===== config.mk =====
export PLATFORM = ihp-sg13g2
export DESIGN_NAME = imm_gen_stage_flat
export DESIGN_NICKNAME = d
export VERILOG_FILES = /design/src/rtl/legv8_pkg.sv /design/src/rtl/imm_gen_stage_if.sv /design/src/rtl/imm_decode.sv /design/src/rtl/imm_gen_stage.sv /design/src/flat_wrapper.sv
export SDC_FILE = /design/constraint.sdc
export NUM_CORES = 1
export LEC_CHECK = 0
export ABC_AREA = 1
export BUFFER_PORTS_ARGS = -buffer_cell sg13g2_buf_4
export CORE_MARGIN = 25
export CORE_UTILIZATION = 35
export DETAILED_ROUTE_END_ITERATION = 16
export MAX_ROUTING_LAYER = Metal4
export SLEW_MARGIN = 15
export SYNTH_ARGS = -nofsm -noshare
export SYNTH_HDL_FRONTEND = slang
export SYNTH_SLANG_ARGS = --single-unit

===== constraint.sdc =====
create_clock -name clk -period 1.2 [get_ports clk]
set_input_delay 0.18 -clock clk [delete_from_list [all_inputs] [get_ports clk]]
set_output_delay 0.18 -clock clk [all_outputs]
set_load 0.01 [all_outputs]

===== src/rtl/legv8_pkg.sv =====
// Shared LEGv8 decode constants: immediate format codes, opcodes, field positions.
package legv8_pkg;

  typedef enum logic [2:0] {
    FMT_NONE = 3'd0,
    FMT_B    = 3'd1,
    FMT_CB   = 3'd2,
    FMT_I    = 3'd3,
    FMT_D    = 3'd4,
    FMT_IW   = 3'd5
  } fmt_e;

  // B-format, [31:26]
  localparam logic [5:0] OP_B  = 6'b000101;
  localparam logic [5:0] OP_BL = 6'b100101;

  // CB-format, [31:24]
  localparam logic [7:0] OP_CBZ   = 8'b10110100;
  localparam logic [7:0] OP_CBNZ  = 8'b10110101;
  localparam logic [7:0] OP_BCOND = 8'b01010100;

  // I-format, [31:22]
  localparam logic [9:0] OP_ADDI  = 10'b1001000100;
  localparam logic [9:0] OP_ADDIS = 10'b1011000100;
  localparam logic [9:0] OP_SUBI  = 10'b1101000100;
  localparam logic [9:0] OP_SUBIS = 10'b1111000100;
  localparam logic [9:0] OP_ANDI  = 10'b1001001000;
  localparam logic [9:0] OP_ANDIS = 10'b1111001000;
  localparam logic [9:0] OP_ORRI  = 10'b1011001000;
  localparam logic [9:0] OP_EORI  = 10'b1101001000;

  // D-format, [31:21]
  localparam logic [10:0] OP_LDUR   = 11'b11111000010;
  localparam logic [10:0] OP_STUR   = 11'b11111000000;
  localparam logic [10:0] OP_LDURSW = 11'b10111000100;
  localparam logic [10:0] OP_STURW  = 11'b10111000000;
  localparam logic [10:0] OP_LDURB  = 11'b00111000010;
  localparam logic [10:0] OP_STURB  = 11'b00111000000;
  localparam logic [10:0] OP_LDURH  = 11'b01111000010;
  localparam logic [10:0] OP_STURH  = 11'b01111000000;

  // IW-format, [31:23]
  localparam logic [8:0] OP_MOVZ = 9'b110100101;
  localparam logic [8:0] OP_MOVK = 9'b111100101;

  // Immediate field positions
  localparam int unsigned B_IMM_MSB  = 25;
  localparam int unsigned CB_IMM_MSB = 23;
  localparam int unsigned CB_IMM_LSB = 5;
  localparam int unsigned I_IMM_MSB  = 21;
  localparam int unsigned I_IMM_LSB  = 10;
  localparam int unsigned D_IMM_MSB  = 20;
  localparam int unsigned D_IMM_LSB  = 12;
  localparam int unsigned IW_IMM_MSB = 20;
  localparam int unsigned IW_IMM_LSB = 5;
  localparam int unsigned IW_HW_MSB  = 22;
  localparam int unsigned IW_HW_LSB  = 21;

endpackage


===== src/rtl/imm_gen_stage_if.sv =====
// Instruction-in / immediate-out stream bundle for the immediate generator stage.
interface imm_gen_stage_if #(
  parameter int unsigned DATA_W = 64
);
  logic              in_valid;
  logic              in_ready;
  logic [31:0]       in_instr;
  logic [DATA_W-1:0] in_pc;
  logic              out_valid;
  logic              out_ready;
  logic [DATA_W-1:0] out_imm;
  logic [2:0]        out_fmt;
  logic              out_illegal;
  logic [DATA_W-1:0] out_pc;

  // Upstream/downstream environment side
  modport master (
    output in_valid, in_instr, in_pc, out_ready,
    input  in_ready, out_valid, out_imm, out_fmt, out_illegal, out_pc
  );

  // Stage side
  modport slave (
    input  in_valid, in_instr, in_pc, out_ready,
    output in_ready, out_valid, out_imm, out_fmt, out_illegal, out_pc
  );
endinterface


===== src/rtl/imm_decode.sv =====
// Combinational LEGv8 immediate decode and extension (first match B, CB, I, D, IW).
module imm_decode
  import legv8_pkg::*;
#(
  parameter int unsigned DATA_W       = 64,
  parameter bit          IMM12_SIGNED = 1'b1,
  parameter bit          BR_SHIFT2    = 1'b0
) (
  input  logic [31:0]       instr_i,
  output logic [DATA_W-1:0] imm_o,
  output fmt_e              fmt_o,
  output logic              illegal_o
);

  logic [1:0]        hw;
  logic [63:0]       iw_wide;
  logic [DATA_W-1:0] br_ext;

  // Decode the format and build the extended immediate
  always_comb begin
    imm_o     = '0;
    fmt_o     = FMT_NONE;
    illegal_o = 1'b1;
    br_ext    = '0;
    hw        = instr_i[IW_HW_MSB:IW_HW_LSB];
    iw_wide   = 64'(instr_i[IW_IMM_MSB:IW_IMM_LSB]) << {hw, 4'b0000};

    if (instr_i[31:26] inside {OP_B, OP_BL}) begin
      fmt_o     = FMT_B;
      illegal_o = 1'b0;
      br_ext    = {{(DATA_W-26){instr_i[B_IMM_MSB]}}, instr_i[B_IMM_MSB:0]};
      imm_o     = BR_SHIFT2 ? (br_ext << 2) : br_ext;
    end else if (instr_i[31:24] inside {OP_CBZ, OP_CBNZ, OP_BCOND}) begin
      fmt_o     = FMT_CB;
      illegal_o = 1'b0;
      br_ext    = {{(DATA_W-19){instr_i[CB_IMM_MSB]}}, instr_i[CB_IMM_MSB:CB_IMM_LSB]};
      imm_o     = BR_SHIFT2 ? (br_ext << 2) : br_ext;
    end else if (instr_i[31:22] inside {OP_ADDI, OP_ADDIS, OP_SUBI, OP_SUBIS,
                                         OP_ANDI, OP_ANDIS, OP_ORRI, OP_EORI}) begin
      fmt_o     = FMT_I;
      illegal_o = 1'b0;
      imm_o     = {{(DATA_W-12){IMM12_SIGNED & instr_i[I_IMM_MSB]}},
                   instr_i[I_IMM_MSB:I_IMM_LSB]};
    end else if (instr_i[31:21] inside {OP_LDUR, OP_STUR, OP_LDURSW, OP_STURW,
                                         OP_LDURB, OP_STURB, OP_LDURH, OP_STURH}) begin
      fmt_o     = FMT_D;
      illegal_o = 1'b0;
      imm_o     = {{(DATA_W-9){instr_i[D_IMM_MSB]}}, instr_i[D_IMM_MSB:D_IMM_LSB]};
    end else if (instr_i[31:23] inside {OP_MOVZ, OP_MOVK}) begin
      fmt_o = FMT_IW;
      // A 32-bit datapath cannot hold half-words 2 and 3
      if (DATA_W == 32 && hw[1]) begin
        imm_o     = '0;
        illegal_o = 1'b1;
      end else begin
        imm_o     = iw_wide[DATA_W-1:0];
        illegal_o = 1'b0;
      end
    end
  end

endmodule


===== src/rtl/imm_gen_stage.sv =====
// Immediate generator pipeline stage: decode, then output register plus one skid entry.
module imm_gen_stage
  import legv8_pkg::*;
#(
  parameter int unsigned DATA_W       = 64,
  parameter bit          IMM12_SIGNED = 1'b1,
  parameter bit          BR_SHIFT2    = 1'b0
) (
  input logic            clk,
  input logic            reset,
  input logic            flush,
  imm_gen_stage_if.slave bus
);

  typedef struct packed {
    logic [DATA_W-1:0] imm;
    fmt_e              fmt;
    logic              illegal;
    logic [DATA_W-1:0] pc;
  } entry_t;

  logic [DATA_W-1:0] dec_imm;
  fmt_e              dec_fmt;
  logic              dec_illegal;
  entry_t            new_entry;
  entry_t            out_d, out_q, skid_d, skid_q;
  logic              out_valid_d, out_valid_q;
  logic              skid_valid_d, skid_valid_q;
  logic              in_ready_d, in_ready_q;
  logic              accept_in, out_free;

  imm_decode #(
    .DATA_W      (DATA_W),
    .IMM12_SIGNED(IMM12_SIGNED),
    .BR_SHIFT2   (BR_SHIFT2)
  ) u_imm_decode (
    .instr_i  (bus.in_instr),
    .imm_o    (dec_imm),
    .fmt_o    (dec_fmt),
    .illegal_o(dec_illegal)
  );

  assign new_entry = '{imm: dec_imm, fmt: dec_fmt, illegal: dec_illegal, pc: bus.in_pc};
  assign accept_in = bus.in_valid && in_ready_q;
  assign out_free  = !out_valid_q || bus.out_ready;

  // Next state: the skid entry drains to the output before new input, keeping order
  always_comb begin
    out_d        = out_q;
    out_valid_d  = out_valid_q;
    skid_d       = skid_q;
    skid_valid_d = skid_valid_q;
    if (flush) begin
      out_valid_d  = 1'b0;
      skid_valid_d = 1'b0;
    end else if (out_free) begin
      // in_ready_q is low whenever skid is valid, so no input arrives in that case
      if (skid_valid_q) begin
        out_d        = skid_q;
        out_valid_d  = 1'b1;
        skid_valid_d = 1'b0;
      end else if (accept_in) begin
        out_d       = new_entry;
        out_valid_d = 1'b1;
      end else begin
        out_valid_d = 1'b0;
      end
    end else if (accept_in) begin
      skid_d       = new_entry;
      skid_valid_d = 1'b1;
    end
    in_ready_d = !skid_valid_d;
  end

  // State registers with synchronous reset
  always_ff @(posedge clk) begin
    if (reset) begin
      out_q        <= '0;
      out_valid_q  <= 1'b0;
      skid_q       <= '0;
      skid_valid_q <= 1'b0;
      in_ready_q   <= 1'b1;
    end else begin
      out_q        <= out_d;
      out_valid_q  <= out_valid_d;
      skid_q       <= skid_d;
      skid_valid_q <= skid_valid_d;
      in_ready_q   <= in_ready_d;
    end
  end

  assign bus.in_ready    = in_ready_q;
  assign bus.out_valid   = out_valid_q;
  assign bus.out_imm     = out_q.imm;
  assign bus.out_fmt     = out_q.fmt;
  assign bus.out_illegal = out_q.illegal;
  assign bus.out_pc      = out_q.pc;

endmodule

===== src/flat_wrapper.sv =====
// flat-port wrapper written by rule: the top's interface ports become plain ports
module imm_gen_stage_flat import legv8_pkg::*;
#(
  parameter int unsigned DATA_W       = 64,
  parameter bit          IMM12_SIGNED = 1'b1,
  parameter bit          BR_SHIFT2    = 1'b0
)
  (clk, reset, flush, bus_in_valid, bus_in_instr, bus_in_pc, bus_out_ready, bus_in_ready, bus_out_valid, bus_out_imm, bus_out_fmt, bus_out_illegal, bus_out_pc);
  imm_gen_stage_if #(.DATA_W(DATA_W)) bus_i ();
  input logic clk;
  input logic reset;
  input logic flush;
  input wire logic [$bits(bus_i.in_valid)-1:0] bus_in_valid;
  input wire logic [$bits(bus_i.in_instr)-1:0] bus_in_instr;
  input wire logic [$bits(bus_i.in_pc)-1:0] bus_in_pc;
  input wire logic [$bits(bus_i.out_ready)-1:0] bus_out_ready;
  output wire logic [$bits(bus_i.in_ready)-1:0] bus_in_ready;
  output wire logic [$bits(bus_i.out_valid)-1:0] bus_out_valid;
  output wire logic [$bits(bus_i.out_imm)-1:0] bus_out_imm;
  output wire logic [$bits(bus_i.out_fmt)-1:0] bus_out_fmt;
  output wire logic [$bits(bus_i.out_illegal)-1:0] bus_out_illegal;
  output wire logic [$bits(bus_i.out_pc)-1:0] bus_out_pc;
  assign bus_i.in_valid = bus_in_valid;
  assign bus_i.in_instr = bus_in_instr;
  assign bus_i.in_pc = bus_in_pc;
  assign bus_i.out_ready = bus_out_ready;
  assign bus_in_ready = bus_i.in_ready;
  assign bus_out_valid = bus_i.out_valid;
  assign bus_out_imm = bus_i.out_imm;
  assign bus_out_fmt = bus_i.out_fmt;
  assign bus_out_illegal = bus_i.out_illegal;
  assign bus_out_pc = bus_i.out_pc;
  imm_gen_stage #(.DATA_W(DATA_W), .IMM12_SIGNED(IMM12_SIGNED), .BR_SHIFT2(BR_SHIFT2)) u_core (.clk(clk), .reset(reset), .flush(flush), .bus(bus_i));
endmodule

==> results of run 1 <==
==> through the flow <==
| step | total power, mW | util, % | setup slack (ps) |
|---|---|---|---|
| after floorplan | 13.42 | - | 67.47 |
| after global placement | 14.43 | 46.15 | -209.4 |
| after detailed placement | 14.46 | 46.20 | -468.4 |
| after CTS | 22.73 | 50.13 | -28.25 |
| after global routing | 23.35 | 51.38 | -102.3 |
| final | 22.71 | 51.38 | 11.40 |
==> cell type report <==
type	instances	area (um2)	area share, %
inverter	167	981.6	2.701
tie	267	1938	5.331
multi-input combinational	1107	10020	27.57
sequential	267	13080	36.00
clock inverter	2	16.33	0.04493
timing repair buffer	570	8279	22.78
clock buffer	49	2027	5.576
==> critical path, cell delays in order, from the launching register on <==
cell and delay (ps):
dfrbpq_2 190, nand2_2 40, buf_4 80, nand2_2 40, inv_2 40, nor2_2 50, inv_1 40, nor2_2 60
buf_8 90, buf_16 70, buf_16 80, buf_16 80, buf_1 70, o21ai_1 90, a21oi_2 60
==> power by group through the flow <==
stage	Sequential, mW	Combinational (mW)	Clock [mW]
after floorplan	12.7	0.701	0
after global placement	12.7	1.74	0
after detailed placement	12.7	1.76	0
after CTS	12.6	1.83	8.29
after global routing	12.6	2.10	8.62
final	12.6	1.92	8.19
==> timing repair <==
item	4_1_cts	5_1_grt
setup buffers	14	7
pin swaps	14	69
hold buffers	0	0
endpoints found under the setup margin	258	255
resized for setup	68	125
==> worst paths after layout <==
kind / cells past startpoint / start / endpoint
worst min register to register: 2 / u_core.bus.out_pc[17] / u_core.bus.out_pc[17]
worst max-delay path: 14 / u_core.bus.in_ready / u_core.bus.out_imm[33]
worst min-delay path: 3 / bus_in_pc[63] / u_core.skid_q[63]
worst max register to register: 14 / u_core.bus.in_ready / u_core.bus.out_imm[33]
==> cells in the mapped netlist, types with 2 or more instances <==
library cell,number,share of area [%]
o21ai_1,330,12
dfrbpq_1,267,52
a21oi_1,242,8.7
nand2_1,172,5.0
nor2_1,171,4.9
inv_1,161,3.5
buf_1,91,2.6
nand3_1,46,1.7
nand2_2,43,1.9
buf_2,37,1.3
a21oi_2,33,1.9
nand4_1,18,0.78
nor3_1,16,0.58
nor2_2,14,0.61
nor2b_1,7,0.25
a22oi_1,6,0.26
buf_4,6,0.35
buf_8,5,0.47
nand2b_1,4,0.14
inv_4,3,0.13
buf_16,2,0.36
inv_2,2,0.058
nor3_2,2,0.13
==> layer usage <==
metal	global-route usage, %	vias to the layer above	routed length [um]
Metal5	-	-	0
Metal2	19.20	6102	33510
Metal1	-	7014	-
Metal4	0.1373	0	1763
Metal3	13.42	292	29450
==> kinds of logic (layout without fill, tap and decap cells) <==
logic type | count (synthesis) | in the layout | share of synthesized area [%]
AO/OA/AOI/OAI | 611 | 611 | 22.83
AND/OR/NAND/NOR | 495 | 495 | 16.02
other | 1 | 267 | 0.02891
buffers and inverters | 308 | 788 | 8.961
flip-flops | 267 | 267 | 52.10
XOR/XNOR | 1 | 1 | 0.05781
==> state kept, by name, summed over array words and instances, names as in the netlist <==
signal / cells
u_core.bus.in_ready: 1
u_core.bus.out_fmt: 3
u_core.bus.out_illegal: 1
u_core.bus.out_imm: 64
u_core.bus.out_pc: 64
u_core.bus.out_valid: 1
u_core.skid_q: 132
u_core.skid_valid_q: 1
==> results.md, run 1 <==
- Mean area per synthesized cell: ~15 um2
- Commonest non-fill, non-tap cells in the layout: o21ai_1, buf_4, tiehi
- Fin cells: 2429
- FILL cells: 4013
- Die width: 317.8 um
- Fmax: 841.3 MHz
- Num CTS Buffers: 43
- Worst-skew pair later-pin latency: 310 ps
- GR Util All Layers: 11.12%
- Hold slack: 72.37 ps
- Post-synthesis instance total: between 1500 and 2000
- Final hold vios: 0
- Initial DRC Count: 727
- Final ANT Viol Nets: 0
- Final #Nets: 2524
- Slew Viols, Final: 0
- Num tapcells: 0
- CTS tree: done
- Startpoint Class: register
- Total grt overflow: 0
- Vias per cell: 5.520
- Die height: 317.8 um
- Clock Skew: 8.126 ps
- Sequential area share after synthesis: between 50 and 60%
- Detailed Route WL: 64730 um
- Ys Warns: 1
- Die area: 0.1010 mm2
- DPL Wire Length: 51870 um
- Starting Density: 35.49%
- DRC Markers: 0
- R2R Setup Slk: 10 ps
- DR pass1 iterations: 4
- Comb pwr share: 8.4%
- Count of final setup violators: 0
- Vias in the first global route: 13806
- Seq pwr share: 55.5%
- Post-synthesis cell type count: 28
- Number of synthesized register bits: between 200 and 300
- Final min period: 1189 ps
- Clock-pin slew on the worst setup and hold paths: 30 ps
- WL per Instance: 26.65 um
- CP max FO: 8
- Top FF cell, synth: dfrbpq_1
- Gpl congestion: 0.6941
- Actual slew at the worst max-slew pin: roughly 250 ps
- Pins over their fanout limit: 0
- Sw Pwr: 3.924 mW
- Pin count of the biggest net entering global routing: 9
- Io pins: 235
- # rows: 70
- CTS max path bufs: 3
- Pleak: 2437 nW
- Antenna cells: 0
- Post-route cell area: 0.03635 mm2
- Worst Setup End Kind: register
- Vias: 13408
- Net Sw Frac: 17.28%
- Worst Hold Class: input pin to register
- IR drop worst, VDD: 0.01309 V
- P_int: 18.79 mW
- PortBufs: 234
- First-pass GRT wire length: 96180 um
- Dpl cells: 2359
- RSZ-0062 raised after global routing: yes
- Root buffer cell: buf_8
- Period utilization: 99.05%
- Area Growth Syn to Fin: 44.77%
- Clk pwr share: a little over a third
- Critical path class: register to register
- Worst Path Arrival: roughly 1400 ps
- Share of layout cells above drive strength 1: 26.10%
- Commonest non-fill, non-tap cell in the layout: o21ai_1
- Core region area: 0.07074 mm2
- Placed cell area: ~0.033 mm2
- Req. time, crit path: 1390 ps
- Outcome: completed
- P per Cell Area: 624.9 mW/mm2
- Slew HR: 90.09%
- MaxCap Viol Count: 0
- Max H-tree Level: 3
- Synthesized cell area: 0.02511 mm2
- Post-route setup TNS: 0 ps
- Clk sinks: 267
- Initial antenna violation count: 0
No activity file was read; power rests on OpenSTA's default activity.
==> run 2: changes to the inputs <==
Settings changed: CORE_UTILIZATION 35 to 51, PLACE_DENSITY from default to 0.74.
==> run 2 against run 1 <==
Sequential power about the same. Setup slack better by 46 ps. Sequential share of layout area up 1.7 points. Sequential cell count did not move. Critical path depth fell by 1. Clock power grew 0.6%. Total power fell by 0.45%. Cell count decreased by 1.4%.
==> results.md, run 2 (synthesis results as in run 1) <==
- First-pass GRT wire length: 92390 um (-3.9%)
- Wl on Metal2: 31060 um (-7.3%)
- WL per Instance: 25.21 um (-5.4%)
- Die width: 271.9 um (-14%)
- Starting Density: 51.75% (+16 points)
- Clock-pin slew on the worst setup and hold paths: 30 ps (about the same)
- Biggest register: u_core.skid_q
- Post-place setup slack: -245.6 ps (+222.7 ps)
- Detailed Route WL: 60360 um (-6.7%)
- Worst-skew pair later-pin latency: 310 ps (about the same)
- Pleak: 1141 nW (-53%)
- # rows: 58 (-17%)
- Final min period: 1142 ps (-46.12 ps)
- Initial antenna violation count: 0 (unchanged)
- DRC Markers: 0 (unchanged)
- Num CTS Buffers: 43 (unchanged)
- Share of layout cells above drive strength 1: 22.64% (-3.5 points)
- Initial DRC Count: 860 (+18%)
- Crit-path most repeated cell: buf_8
- RSZ-0062 raised after global routing: yes
- CP max FO: 8 (unchanged)
- Worst Path Arrival: 1330 ps (-50 ps)
- Buf+Inv Stages, Crit Path: 8 (unchanged)
- Metal3 wire length: 27040 um (-8.2%)
- CTS max path bufs: 3 (unchanged)
- Reg2Reg Depth: 13 (-1)
- Commonest non-fill, non-tap cells in the layout: o21ai_1, buf_4, tiehi
- Worst Setup End Kind: register
- Final hold vios: 0 (unchanged)
- Fin cells: 2394 (-1.4%)
- Req. time, crit path: 1390 ps (about the same)
- Fmax: 875.3 MHz (+4.0%)
- Vias: 13405 (-0.022%)
- Crit path depth: 13 (-1)
- Largest delay share family, worst path: buffers and inverters
- DR pass1 iterations: 5 (+1)
- Post-route setup TNS: 0 ps (unchanged)
- Count of final setup violators: 0 (unchanged)
- Routed wl Metal4: 2264 um (+28%)
- Outcome: completed
- Clock Skew: 10.57 ps (+2.443 ps)
- Actual slew at the worst max-slew pin: 273.3 ps (+24.83 ps)
- Period utilization: 95.21% (-3.8 points)
- Root buffer cell: buf_8
- Antenna cells: 0 (unchanged)
- Setup WS post-layout: 57.51 ps (+46.12 ps)
- Die height: 271.9 um (-14%)
- Critical-path cell list: inv_2 > nand2_2 > inv_2 > nor2_2 > inv_1 > nor2_2 > buf_8 > inv_16 > buf_16 > buf_8 > buf_8 > o21ai_1 > a21oi_2
- R2R Setup Slk: 60 ps (+50 ps)
- Clk sinks: 267 (unchanged)
- Slew Viols, Final: 0 (unchanged)
- DPL Wire Length: 48630 um (-6.3%)
- Area Growth Syn to Fin: 38.33%
- Gpl congestion: 0.7241 (+4.3%)
- MaxCap Viol Count: 0 (unchanged)
- Worst Hold Class: input pin to register
- Max H-tree Level: 3 (unchanged)
- Top sig layer: Metal4
- Dpl cells: 2342 (-0.72%)
- Critical path class: register to register
- Final #Nets: 2490 (-1.3%)
- P per Cell Area: 651.0 mW/mm2 (+4.2%)
- PortBufs: 234 (unchanged)
- Pin count of the biggest net entering global routing: 9 (unchanged)
- Startpoint Class: register
- Num tapcells: 0 (unchanged)
- GR Util All Layers: 14.64% (+3.5 points)
- Total grt overflow: 0 (unchanged)
- Slew HR: 89.10% (-0.99 points)
- WHS Path Cells: 3 (unchanged)
- Overall power: 22.61 mW (-0.45%)
- Vias in the first global route: 13644 (-1.2%)
- Die area: 0.07392 mm2 (-27%)
- CP max stage delay: 190 ps (about the same)
- Vias per cell: 5.599 (+1.4%)
- CTS tree: done
- CP max-delay cell: dfrbpq_2
- Io pins: 235 (unchanged)
- Pins over their fanout limit: 0 (unchanged)
- Final ANT Viol Nets: 0 (unchanged)
- Core region area: 0.04851 mm2 (-31%)
- Max reg flops: 132 (unchanged)
- IR drop worst, VDD: 0.01200 V (-8.3%)
- Commonest non-fill, non-tap cell in the layout: o21ai_1
run 2: layout make-up:
class	count	area [um2]
Clock buffer	50	2072
Inverter	167	990.7
Fill cell	2209	13780
Multi-Input combinational cell	1107	9821
Tie cell	267	1938
Timing Repair Buffer	536	6826
Sequential cell	267	13080
run 2: path summary, 6_finish.rpt:
| check | end | start |
|---|---|---|
| max | u_core.bus.out_pc[11] | u_core.skid_valid_q |
| min | u_core.skid_q[63] | bus_in_pc[63] |
| max reg2reg | u_core.bus.out_pc[11] | u_core.skid_valid_q |
| min reg2reg | u_core.bus.out_pc[12] | u_core.bus.out_pc[12] |
run 2: what timing repair did:
action | CTS | global route
hold buffers | 0 | 0
setup buffers | 0 | 2
endpoints found under the setup margin | 207 | 222
resized for setup | 17 | 49
pin swaps | 2 | 9
run 2: per-stage QoR:
stage	instance area [um2]	hold WS [ps]	utilization, %
2_1_floorplan	27040	271.3	-
3_3_place_gp	32270	278.4	66.51
3_5_place_dp	32290	281.0	66.57
4_1_cts	34430	48.99	70.97
5_1_grt	34730	49.69	71.59
6_report	34730	77.07	71.59
run 2: routing by layer:
metal / vias up / GRT usage (%)
Metal4: 0 / 0.2696
Metal3: 369 / 17.09
Metal2: 6090 / 25.90
Metal1: 6946 / -
Metal5: - / -
run 2: worst reg2reg max path: cells and delay by family (launching register included):
| family | cells | stage delay [ps] |
|---|---|---|
| buffers and inverters | 8 | 510 |
| DFF | 1 | 190 |
| AOI/OAI and AO/OA | 2 | 180 |
| and+or+nand+nor | 3 | 150 |
run 2: power by group:
group	total (mW)	switching, mW	internal, mW
clock network	8.24	2.74	5.49
registers	12.6	0.126	12.5
logic	1.77	0.947	0.821
total	22.6	3.82	18.8
